==> src/rtl/cla_add_pipe_if.sv <==
// Operand/result handshake bundle for cla_add_pipe.
// The sub signal exists only when CLA_ADD_SUB_EN is defined.
interface cla_add_pipe_if #(
    parameter int unsigned WIDTH = 32
);
    logic             in_valid;
    logic             in_ready;
    logic [WIDTH-1:0] a;
    logic [WIDTH-1:0] b;
    logic             cin;
`ifdef CLA_ADD_SUB_EN
    logic             sub;
`endif
    logic             out_valid;
    logic             out_ready;
    logic [WIDTH-1:0] sum;
    logic             cout;
    logic             ovf;
    logic             zero;

    modport master (
        output in_valid,
`ifdef CLA_ADD_SUB_EN
        output sub,
`endif
        output a, b, cin, out_ready,
        input  in_ready, out_valid, sum, cout, ovf, zero
    );

    modport slave (
        input  in_valid,
`ifdef CLA_ADD_SUB_EN
        input  sub,
`endif
        input  a, b, cin, out_ready,
        output in_ready, out_valid, sum, cout, ovf, zero
    );
endinterface

==> src/rtl/cla_add_pipe.sv <==
// Two-stage pipelined carry-lookahead adder with valid/ready flow control.
// Optional subtract support is enabled with the CLA_ADD_SUB_EN macro.
module cla_add_pipe #(
    parameter int unsigned WIDTH = 32
) (
    input logic          clk,
    input logic          rst_n,
    cla_add_pipe_if.slave bus
);
    localparam int unsigned NIB = WIDTH / 4;

    logic             s1_valid;
    logic [WIDTH-1:0] s1_p;
    logic [WIDTH-1:0] s1_g;
    logic             s1_c0;
    logic             s1_a_msb;
    logic             s1_b_msb;

    logic [WIDTH-1:0] bb_c;
    logic             c0_c;
    logic             in_load_c;
    logic             s2_load_c;
    logic [WIDTH-1:0] carry_c;
    logic [NIB:0]     nib_c;
    logic [WIDTH-1:0] sum_c;
    logic             ovf_c;

    // Effective second operand and carry-in
`ifdef CLA_ADD_SUB_EN
    assign bb_c = bus.sub ? ~bus.b : bus.b;
    assign c0_c = bus.sub | bus.cin;
`else
    assign bb_c = bus.b;
    assign c0_c = bus.cin;
`endif

    assign bus.in_ready = !s1_valid || !bus.out_valid || bus.out_ready;
    assign in_load_c    = bus.in_valid && bus.in_ready;
    assign s2_load_c    = s1_valid && (!bus.out_valid || bus.out_ready);

    // Stage 1: register propagate/generate terms
    always_ff @(posedge clk or negedge rst_n) begin
        if (!rst_n) begin
            s1_valid <= 1'b0;
            s1_p     <= '0;
            s1_g     <= '0;
            s1_c0    <= 1'b0;
            s1_a_msb <= 1'b0;
            s1_b_msb <= 1'b0;
        end else if (in_load_c) begin
            s1_valid <= 1'b1;
            s1_p     <= bus.a ^ bb_c;
            s1_g     <= bus.a & bb_c;
            s1_c0    <= c0_c;
            s1_a_msb <= bus.a[WIDTH-1];
            s1_b_msb <= bb_c[WIDTH-1];
        end else if (s2_load_c) begin
            s1_valid <= 1'b0;
        end
    end

    assign nib_c[0] = s1_c0;

    // Per-nibble full lookahead; group G/P chain the nibble carry-ins
    for (genvar n = 0; n < NIB; n++) begin : g_nib
        logic [3:0] p;
        logic [3:0] g;
        logic       ci;
        logic       grp_g;
        logic       grp_p;

        assign p  = s1_p[4*n +: 4];
        assign g  = s1_g[4*n +: 4];
        assign ci = nib_c[n];

        assign carry_c[4*n]     = ci;
        assign carry_c[4*n + 1] = g[0] | (p[0] & ci);
        assign carry_c[4*n + 2] = g[1] | (p[1] & g[0]) | (p[1] & p[0] & ci);
        assign carry_c[4*n + 3] = g[2] | (p[2] & g[1]) | (p[2] & p[1] & g[0])
                                | (p[2] & p[1] & p[0] & ci);

        assign grp_g = g[3] | (p[3] & g[2]) | (p[3] & p[2] & g[1])
                     | (p[3] & p[2] & p[1] & g[0]);
        assign grp_p = &p;

        assign nib_c[n+1] = grp_g | (grp_p & ci);
    end

    assign sum_c = s1_p ^ carry_c;
    assign ovf_c = (s1_a_msb == s1_b_msb) && (sum_c[WIDTH-1] != s1_a_msb);

    // Stage 2: result and flag registers
    always_ff @(posedge clk or negedge rst_n) begin
        if (!rst_n) begin
            bus.out_valid <= 1'b0;
            bus.sum       <= '0;
            bus.cout      <= 1'b0;
            bus.ovf       <= 1'b0;
            bus.zero      <= 1'b0;
        end else if (s2_load_c) begin
            bus.out_valid <= 1'b1;
            bus.sum       <= sum_c;
            bus.cout      <= nib_c[NIB];
            bus.ovf       <= ovf_c;
            bus.zero      <= ~|sum_c;
        end else if (bus.out_ready) begin
            bus.out_valid <= 1'b0;
        end
    end
endmodule

==> src/flat_wrapper.sv <==
// flat-port wrapper written by rule: the top's interface ports become plain ports
module cla_add_pipe_flat 
#(
    parameter int unsigned WIDTH = 32
)
  (clk, rst_n, bus_in_valid, bus_a, bus_b, bus_cin, bus_out_ready, bus_in_ready, bus_out_valid, bus_sum, bus_cout, bus_ovf, bus_zero);
  cla_add_pipe_if #(.WIDTH(WIDTH)) bus_i ();
  input logic clk;
  input logic rst_n;
  input wire logic [$bits(bus_i.in_valid)-1:0] bus_in_valid;
  input wire logic [$bits(bus_i.a)-1:0] bus_a;
  input wire logic [$bits(bus_i.b)-1:0] bus_b;
  input wire logic [$bits(bus_i.cin)-1:0] bus_cin;
  input wire logic [$bits(bus_i.out_ready)-1:0] bus_out_ready;
  output wire logic [$bits(bus_i.in_ready)-1:0] bus_in_ready;
  output wire logic [$bits(bus_i.out_valid)-1:0] bus_out_valid;
  output wire logic [$bits(bus_i.sum)-1:0] bus_sum;
  output wire logic [$bits(bus_i.cout)-1:0] bus_cout;
  output wire logic [$bits(bus_i.ovf)-1:0] bus_ovf;
  output wire logic [$bits(bus_i.zero)-1:0] bus_zero;
  assign bus_i.in_valid = bus_in_valid;
  assign bus_i.a = bus_a;
  assign bus_i.b = bus_b;
  assign bus_i.cin = bus_cin;
  assign bus_i.out_ready = bus_out_ready;
  assign bus_in_ready = bus_i.in_ready;
  assign bus_out_valid = bus_i.out_valid;
  assign bus_sum = bus_i.sum;
  assign bus_cout = bus_i.cout;
  assign bus_ovf = bus_i.ovf;
  assign bus_zero = bus_i.zero;
  cla_add_pipe #(.WIDTH(WIDTH)) u_core (.clk(clk), .rst_n(rst_n), .bus(bus_i));
endmodule
==> config.mk <==
export PLATFORM = ihp-sg13g2
export DESIGN_NAME = cla_add_pipe_flat
export DESIGN_NICKNAME = d
export VERILOG_FILES = /design/src/rtl/cla_add_pipe_if.sv /design/src/rtl/cla_add_pipe.sv /design/src/flat_wrapper.sv
export SDC_FILE = /design/constraint.sdc
export NUM_CORES = 1
export LEC_CHECK = 0
export BUFFER_PORTS_ARGS = -buffer_cell sg13g2_buf_2
export CAP_MARGIN = 20
export CORE_MARGIN = 20
export CORE_UTILIZATION = 32
export CTS_CLUSTER_DIAMETER = 50
export DETAILED_ROUTE_END_ITERATION = 8
export GPL_TIMING_DRIVEN = 1
export SLEW_MARGIN = 20
export SYNTH_ARGS = -nofsm -noshare
export SYNTH_HDL_FRONTEND = slang
export SYNTH_SLANG_ARGS = --single-unit
==> constraint.sdc <==
create_clock -name clk -period 2.9 [get_ports clk]
set_clock_uncertainty 0.1 [all_clocks]
set_input_delay 0.435 -clock clk [delete_from_list [all_inputs] [get_ports clk]]
set_output_delay 0.435 -clock clk [all_outputs]
set_load 0.02 [all_outputs]
==> results of run 1 <==
-- worst paths after layout --
check,end,slack (ns),cells past startpoint
setup / recovery,u_core.bus.ovf$_DFFE_PN0P_,0.47,11
hold / removal,u_core.bus.sum[19]$_DFFE_PN0P_,0.18,2
setup reg to reg,u_core.bus.ovf$_DFFE_PN0P_,0.47,11
hold reg to reg,u_core.bus.sum[19]$_DFFE_PN0P_,0.18,2
max in group asynchronous,u_core.bus.sum[22]$_DFFE_PN0P_,1.74,4
min in group asynchronous,u_core.bus.sum[30]$_DFFE_PN0P_,0.25,1
-- state kept, by name, summed over array words and instances (netlist names) --
name                  cells
u_core.bus.sum           32
u_core.g_nib.ci           1
u_core.s1_b_msb           1
u_core.bus.out_valid      1
u_core.s1_g              32
u_core.s1_a_msb           1
u_core.s1_valid           1
u_core.bus.zero           1
u_core.s1_p              32
u_core.bus.ovf            1
u_core.bus.cout           1
-- power breakdown --
part           switching (mW)  internal [mW]  total (mW)
clock network           0.419          0.834        1.25
registers               0.155           2.31        2.46
logic                   0.477          0.365       0.842
-- area by class of cell --
cell class	instances	area [um2]	area share, %
Multi-Input combinational cell	474	4740	39.4
Timing Repair Buffer	154	1310	10.9
Clock inverter	8	43.5	0.362
Inverter	16	87.1	0.724
Clock buffer	17	749	6.23
Sequential cell	104	5090	42.4
-- critical path: cells and delay by family, from the launching register on --
kind | cells | cell delay (ns)
compound gates | 8 | 1.39
xor+xnor | 1 | 0.21
buf+inv | 1 | 0.16
flops | 1 | 0.22
mux | 1 | 0.21
-- per-layer routing --
layer   wire length, um  vias to the layer above  GRT usage (%)
Metal5                0                        -              0
Metal4              284                        0              0
Metal3             8950                       49           9.34
Metal2            11100                     2062           14.2
Metal1                -                     2507              -
-- cells in the final DEF, fill, tap and decap left out, drive strengths merged --
cell type  synthesis  routed
nand3             15      15
and4               2       2
nand4              5       5
nand3b             4       4
a221oi             8       8
nor3               4       4
nor2b              5       5
or2                8       8
nor2              16      16
o21ai            101     101
dfrbpq           104     104
nand2            133     133
or4                2       2
and2              10      10
a21oi             35      35
inv               16      24
or3                9       9
nor4               1       1
a21o              22      22
buf               43     171
xnor2             44      44
mux2              14      14
nand2b             7       7
a22oi              5       5
xor2              21      21
and3               3       3
-- through the flow --
| step | util [%] | hold slack (ns) |
|---|---|---|
| after global placement | 36.2 | 0.172 |
| after global routing | 38.7 | 0.172 |
| after detailed placement | 36.2 | 0.175 |
| after floorplan | - | 0.161 |
| after CTS | 38.7 | 0.172 |
| final | 38.7 | 0.179 |
-- kinds of logic (layout without fill, tap and decap cells) --
group | count (synthesis) | after routing
AO/OA/AOI/OAI | 171 | 171
AND/OR/NAND/NOR | 224 | 224
XOR/XNOR | 65 | 65
flip-flops | 104 | 104
multiplexers | 14 | 14
buffers and inverters | 59 | 195
==> results.py, run 1 <==
metrics = {
    "timing": {
        "fin_crit_ns": 2.43,
        "timing.final.ws_setup_ns": 0.467,
        "rsz0062_at_grt": "false",
        "setup_tns_ns": 0,
        "hold_violations": 0,
        "slew-limit-headroom_pct": 85.9,
        "report.final.setup_viol": 0,
        "worst_pin_slew_ns": 0.352,
        "fmax_mhz": 411,
        "drv_fanout": 1,
        "period_share_pct": 83.9,
        "finalMaxSlewViolations": 0,
    },
    "logic_synthesis": {
        "synth_comb_area_leader": "simple AND/OR/NAND/NOR gates",
        "synth_compound_area_share_pct": 16.5,
        "muxShareOfSynthArea_pct": 2.48,
        "synth_area_leaders": "dfrbpq_1, nand2_1, o21ai_1",
        "synth-seq-cells": 104,
        "ys.flop_type": "dfrbpq_1",
        "yosys.area_share.simple_pct": 18.1,
        "synth_top_area_share_pct": 49.7,
        "netlist_instances": 637,
        "syn_nets": 706,
        "synth_common_cells": "nand2_1, dfrbpq_1, o21ai_1",
        "ys_warn_count": 1,
        "synthXorXnorAreaFrac_pct": 9.21,
        "synth.avg_cell_area_um2": 16.1,
        "synth_cell_type_count": 29,
        "yosysTopAreaCell": "dfrbpq_1",
        "yosysSeqAreaShare_pct": 49.7,
        "synth_most_common_cell": "nand2_1",
        "synthesis.area_mm2": 0.0102,
    },
    "clock_network": {
        "numCtsBuffers": 17,
        "cts_root_buffer": "buf_8",
        "postCtsSetupBuffers": 0,
        "cts.clk_slew.worst_paths_ns": 0.03,
        "cts_sinks": 104,
        "htree_levels": 4,
        "clk_latency_ns": 0.30,
        "hold_buffers": 0,
        "tritoncts": "done",
        "cts.path.max_buffers": 2,
        "cts_resized": 0,
    },
    "die": {
        "taps": 0,
        "core_area_mm2": 0.0310,
        "die_x_um": 219,
        "io_pins": 106,
        "fp.dieH_um": 219,
        "dieArea_mm2": 0.0479,
        "initial_utilization_pct": 33.0,
        "rows": 46,
    },
    "place": {
        "placed_area_mm2": 0.0112,
        "io_buffers": 105,
        "place_hpwl_mm": 16.6,
        "dpl_worst_slack_ns": 0.496,
        "dp_cells": 748,
        "place_congestion": 0.507,
    },
    "routing": {
        "post_drt_wl_per_cell_um": 26.2,
        "wl_mm": 20.3,
        "drc": 0,
        "drtPass1Iterations": 4,
        "drt_iter0_drc": 165,
        "via_count": 4618,
        "antenna_left": 0,
        "vias_per_cell": 5.97,
    },
    "grt": {
        "grt_max_degree": 17,
        "grt_pass1_wl_mm": 31.4,
        "antenna_found_initial": 0,
        "grt_pass1_vias": 4876,
        "grt.overflow.total": 0,
        "grt_use_total_pct": 5.75,
    },
    "pwr": {
        "total_power_mw": 4.56,
        "leakagePower_nw": 1250,
        "ir_drop_v": 0.00485,
        "power_density_mw_per_mm2": 379,
    },
    "cells_and_area": {
        "drive_gt1_share_pct": 16.0,
        "final_cells": 773,
        "fillers": 1966,
        "area_delta_synth_final_pct": 17.4,
        "nets": 836,
        "antennaDiodeCount": 0,
        "final_area_mm2": 0.0120,
    },
    "critical_path": {
        "start_kind": "flip-flop",
        "crit_path_end_kind": "flip-flop",
        "cpPeakStageDelay_ns": 0.34,
        "worstSetupPathType": "flip-flop to flip-flop",
        "worstPathMaxFanout": 6,
        "r2r-start": "u_core.s1_p[4]$_DFFE_PN0P_",
        "required_ns": 2.97,
        "crit_start": "u_core.s1_p[4]$_DFFE_PN0P_",
        "slowest_stage": "a221oi_1",
        "cp.arrival_ns": 2.50,
        "path_cells": "o21ai_1 -> a21oi_1 -> a221oi_1 -> a21oi_2 -> a221oi_1 -> buf_1 -> o21ai_1 -> a221oi_1 -> xnor2_1 -> mux2_1 -> o21ai_1",
    },
    "worst_hold_path": {
        "min_path_type": "flip-flop to flip-flop",
        "holdCritStartpoint": "u_core.bus.sum[19]$_DFFE_PN0P_",
    },
    "status": {
        "status": "complete, but fails checks",
        "violations": "fanout limit",
    },
    "run": {
        "maxCapViolCount": 0,
    },
}
Note: power is estimated with default switching activity, not from simulation.
==> run 2, diff against run 1 <==
Settings changed: ABC_AREA set to 1.
Clock period 2.9 ns to 2.3 ns, I/O delays scaled along.
==> results.py, run 2 <==
metrics = {
    "status": {
        "status": "complete, but fails checks",
        "violations": "fanout limit, setup timing",
    },
    "logic_synthesis": {
        "synthesis.area_mm2": 0.00896,
        "synth_comb_area_leader": "compound AO/OA/AOI/OAI gates",
        "synth_compound_area_share_pct": 14.3,
        "synth_most_common_cell": "dfrbpq_1",
        "synth_area_leaders": "dfrbpq_1, nand2_2, a21oi_1",
        "netlist_instances": 495,
        "ys_warn_count": 1,
        "synth.avg_cell_area_um2": 18.1,
        "synth_top_area_share_pct": 56.8,
        "syn_nets": 564,
        "synthXorXnorAreaFrac_pct": 5.02,
        "ys.flop_type": "dfrbpq_1",
        "synth-seq-cells": 104,
        "muxShareOfSynthArea_pct": 5.28,
        "yosysSeqAreaShare_pct": 56.8,
        "synth_common_cells": "dfrbpq_1, a21oi_1, nand2_2, o21ai_1, inv_1",
        "yosys.area_share.simple_pct": 11.9,
        "yosysTopAreaCell": "dfrbpq_1",
        "synth_cell_type_count": 24,
    },
    "routing": {
        "drt_iter0_drc": 133,
        "wl_mm": 18.8,
        "drtPass1Iterations": 4,
        "drc": 0,
        "dr_wl_metal3_mm": 8.25,
        "via_count": 4155,
        "vias_per_cell": 5.26,
        "wl_metal4_um": 139,
        "antenna_left": 0,
        "post_drt_wl_per_cell_um": 23.8,
        "metal2Wirelength_mm": 10.4,
    },
    "timing": {
        "fmax_mhz": 291,
        "drv_fanout": 1,
        "worst_pin_slew_ns": 0.248,
        "report.final.setup_viol": 18,
        "setup_tns_ns": -12.38,
        "timing.final.ws_setup_ns": -1.14,
        "period_share_pct": 150,
        "slew-limit-headroom_pct": 90.1,
        "rsz0062_at_grt": "true",
        "hold_violations": 0,
        "whs_ns": 0.139,
        "finalMaxSlewViolations": 0,
        "fin_crit_ns": 3.44,
    },
    "grt": {
        "grt_pass1_vias": 4520,
        "grt_max_degree": 17,
        "grt_pass1_wl_mm": 29.1,
        "grt_use_total_pct": 6.03,
        "grt.overflow.total": 0,
        "antenna_found_initial": 0,
    },
    "place": {
        "dp_cells": 709,
        "dpl_worst_slack_ns": -1.15,
        "place_congestion": 0.534,
        "place_hpwl_mm": 14.4,
        "placed_area_mm2": 0.0107,
        "io_buffers": 105,
    },
    "pwr": {
        "power_density_mw_per_mm2": 518,
        "ir_drop_v": 0.00350,
        "leakagePower_nw": 1020,
        "total_power_mw": 6.21,
    },
    "clock_network": {
        "numCtsBuffers": 17,
        "clk_latency_ns": 0.31,
        "htree_levels": 4,
        "hold_buffers": 0,
        "tritoncts": "done",
        "cts_root_buffer": "buf_8",
        "cts.path.max_buffers": 2,
        "cts.clk_slew.worst_paths_ns": 0.03,
        "cts_sinks": 104,
    },
    "die": {
        "die_x_um": 207,
        "dieArea_mm2": 0.0430,
        "taps": 0,
        "fp.dieH_um": 207,
        "initial_utilization_pct": 33.0,
        "core_area_mm2": 0.0272,
        "io_pins": 106,
        "rows": 43,
    },
    "cells_and_area": {
        "final_area_mm2": 0.0120,
        "nets": 853,
        "final_common_cell": "buf_1",
        "layout_common_cells": "buf_1, buf_2, dfrbpq_1",
        "area_delta_synth_final_pct": 33.7,
        "final_util_pct": 44.2,
        "reg_top3": "u_core.bus.sum x32, u_core.s1_g x32, u_core.s1_p x32",
        "antennaDiodeCount": 0,
        "final_cells": 790,
        "drive_gt1_share_pct": 29.6,
    },
    "critical_path": {
        "cpPeakStageDelay_ns": 0.18,
        "cp.arrival_ns": 3.54,
        "worstSetupPathType": "flip-flop to flip-flop",
        "cpMostUsedCell": "nand2_2",
        "required_ns": 2.39,
        "ff2ff_setup_slack_ns": -1.14,
        "worstPathMaxFanout": 3,
        "start_kind": "flip-flop",
        "crit_path_end_kind": "flip-flop",
        "slowest_stage": "dfrbpq_2",
    },
    "run": {
        "maxCapViolCount": 0,
    },
    "worst_hold_path": {
        "min_path_type": "input port to flip-flop",
    },
}
-- run 2: timing repair --
item | in CTS | in global routing
pin swaps | 6 | 7
gates resized for setup | 6 | 14
endpoints found under the setup margin | 17 | 21
setup buffers | 74 | 39
-- run 2: cell type report --
class	instances	area [um2]
Clock buffer	17	749
Sequential cell	104	5100
Clock inverter	8	43.5
Multi-Input combinational cell	302	3310
Fill cell	1644	15200
Inverter	74	486
Timing Repair Buffer	285	2300
-- run 2: worst paths after layout --
check / start / to / cells past startpoint
setup / recovery: u_core.s1_p[0]$_DFFE_PN0P_ / u_core.bus.ovf$_DFFE_PN0P_ / 67
hold / removal: bus_a[31] / u_core.s1_g[31]$_DFFE_PN0P_ / 3
setup reg to reg: u_core.s1_p[0]$_DFFE_PN0P_ / u_core.bus.ovf$_DFFE_PN0P_ / 67
hold reg to reg: u_core.s1_g[18]$_DFFE_PN0P_ / u_core.s1_g[18]$_DFFE_PN0P_ / 2
max in group asynchronous: rst_n / u_core.s1_g[7]$_DFFE_PN0P_ / 3
min in group asynchronous: rst_n / u_core.s1_p[15]$_DFFE_PN0P_ / 1
-- run 2: logic make-up after synthesis --
logic type / after synthesis
AO/OA/AOI/OAI: 140
XOR/XNOR: 31
buffers and inverters: 89
flip-flops: 104
multiplexers: 26
AND/OR/NAND/NOR: 105
-- run 2: critical path: cells and delay by family (launching register included) --
kind,cells,cell delay (ns)
buffers and inverters,1,0.08
and+or+nand+nor,66,2.91
DFF,1,0.18
-- run 2: report_power, final --
part	internal [mW]	switching [mW]	total [mW]
sequential	3.02	0.156	3.18
clock	1.05	0.537	1.59
combinational	0.685	0.755	1.44
-- run 2: layer usage --
metal	vias to the layer above	track usage, %	part of all wire, %
Metal5	-	0	0
Metal4	0	0.0627	0.74
Metal3	28	9.63	44
Metal2	1840	15.0	55
Metal1	2287	-	-
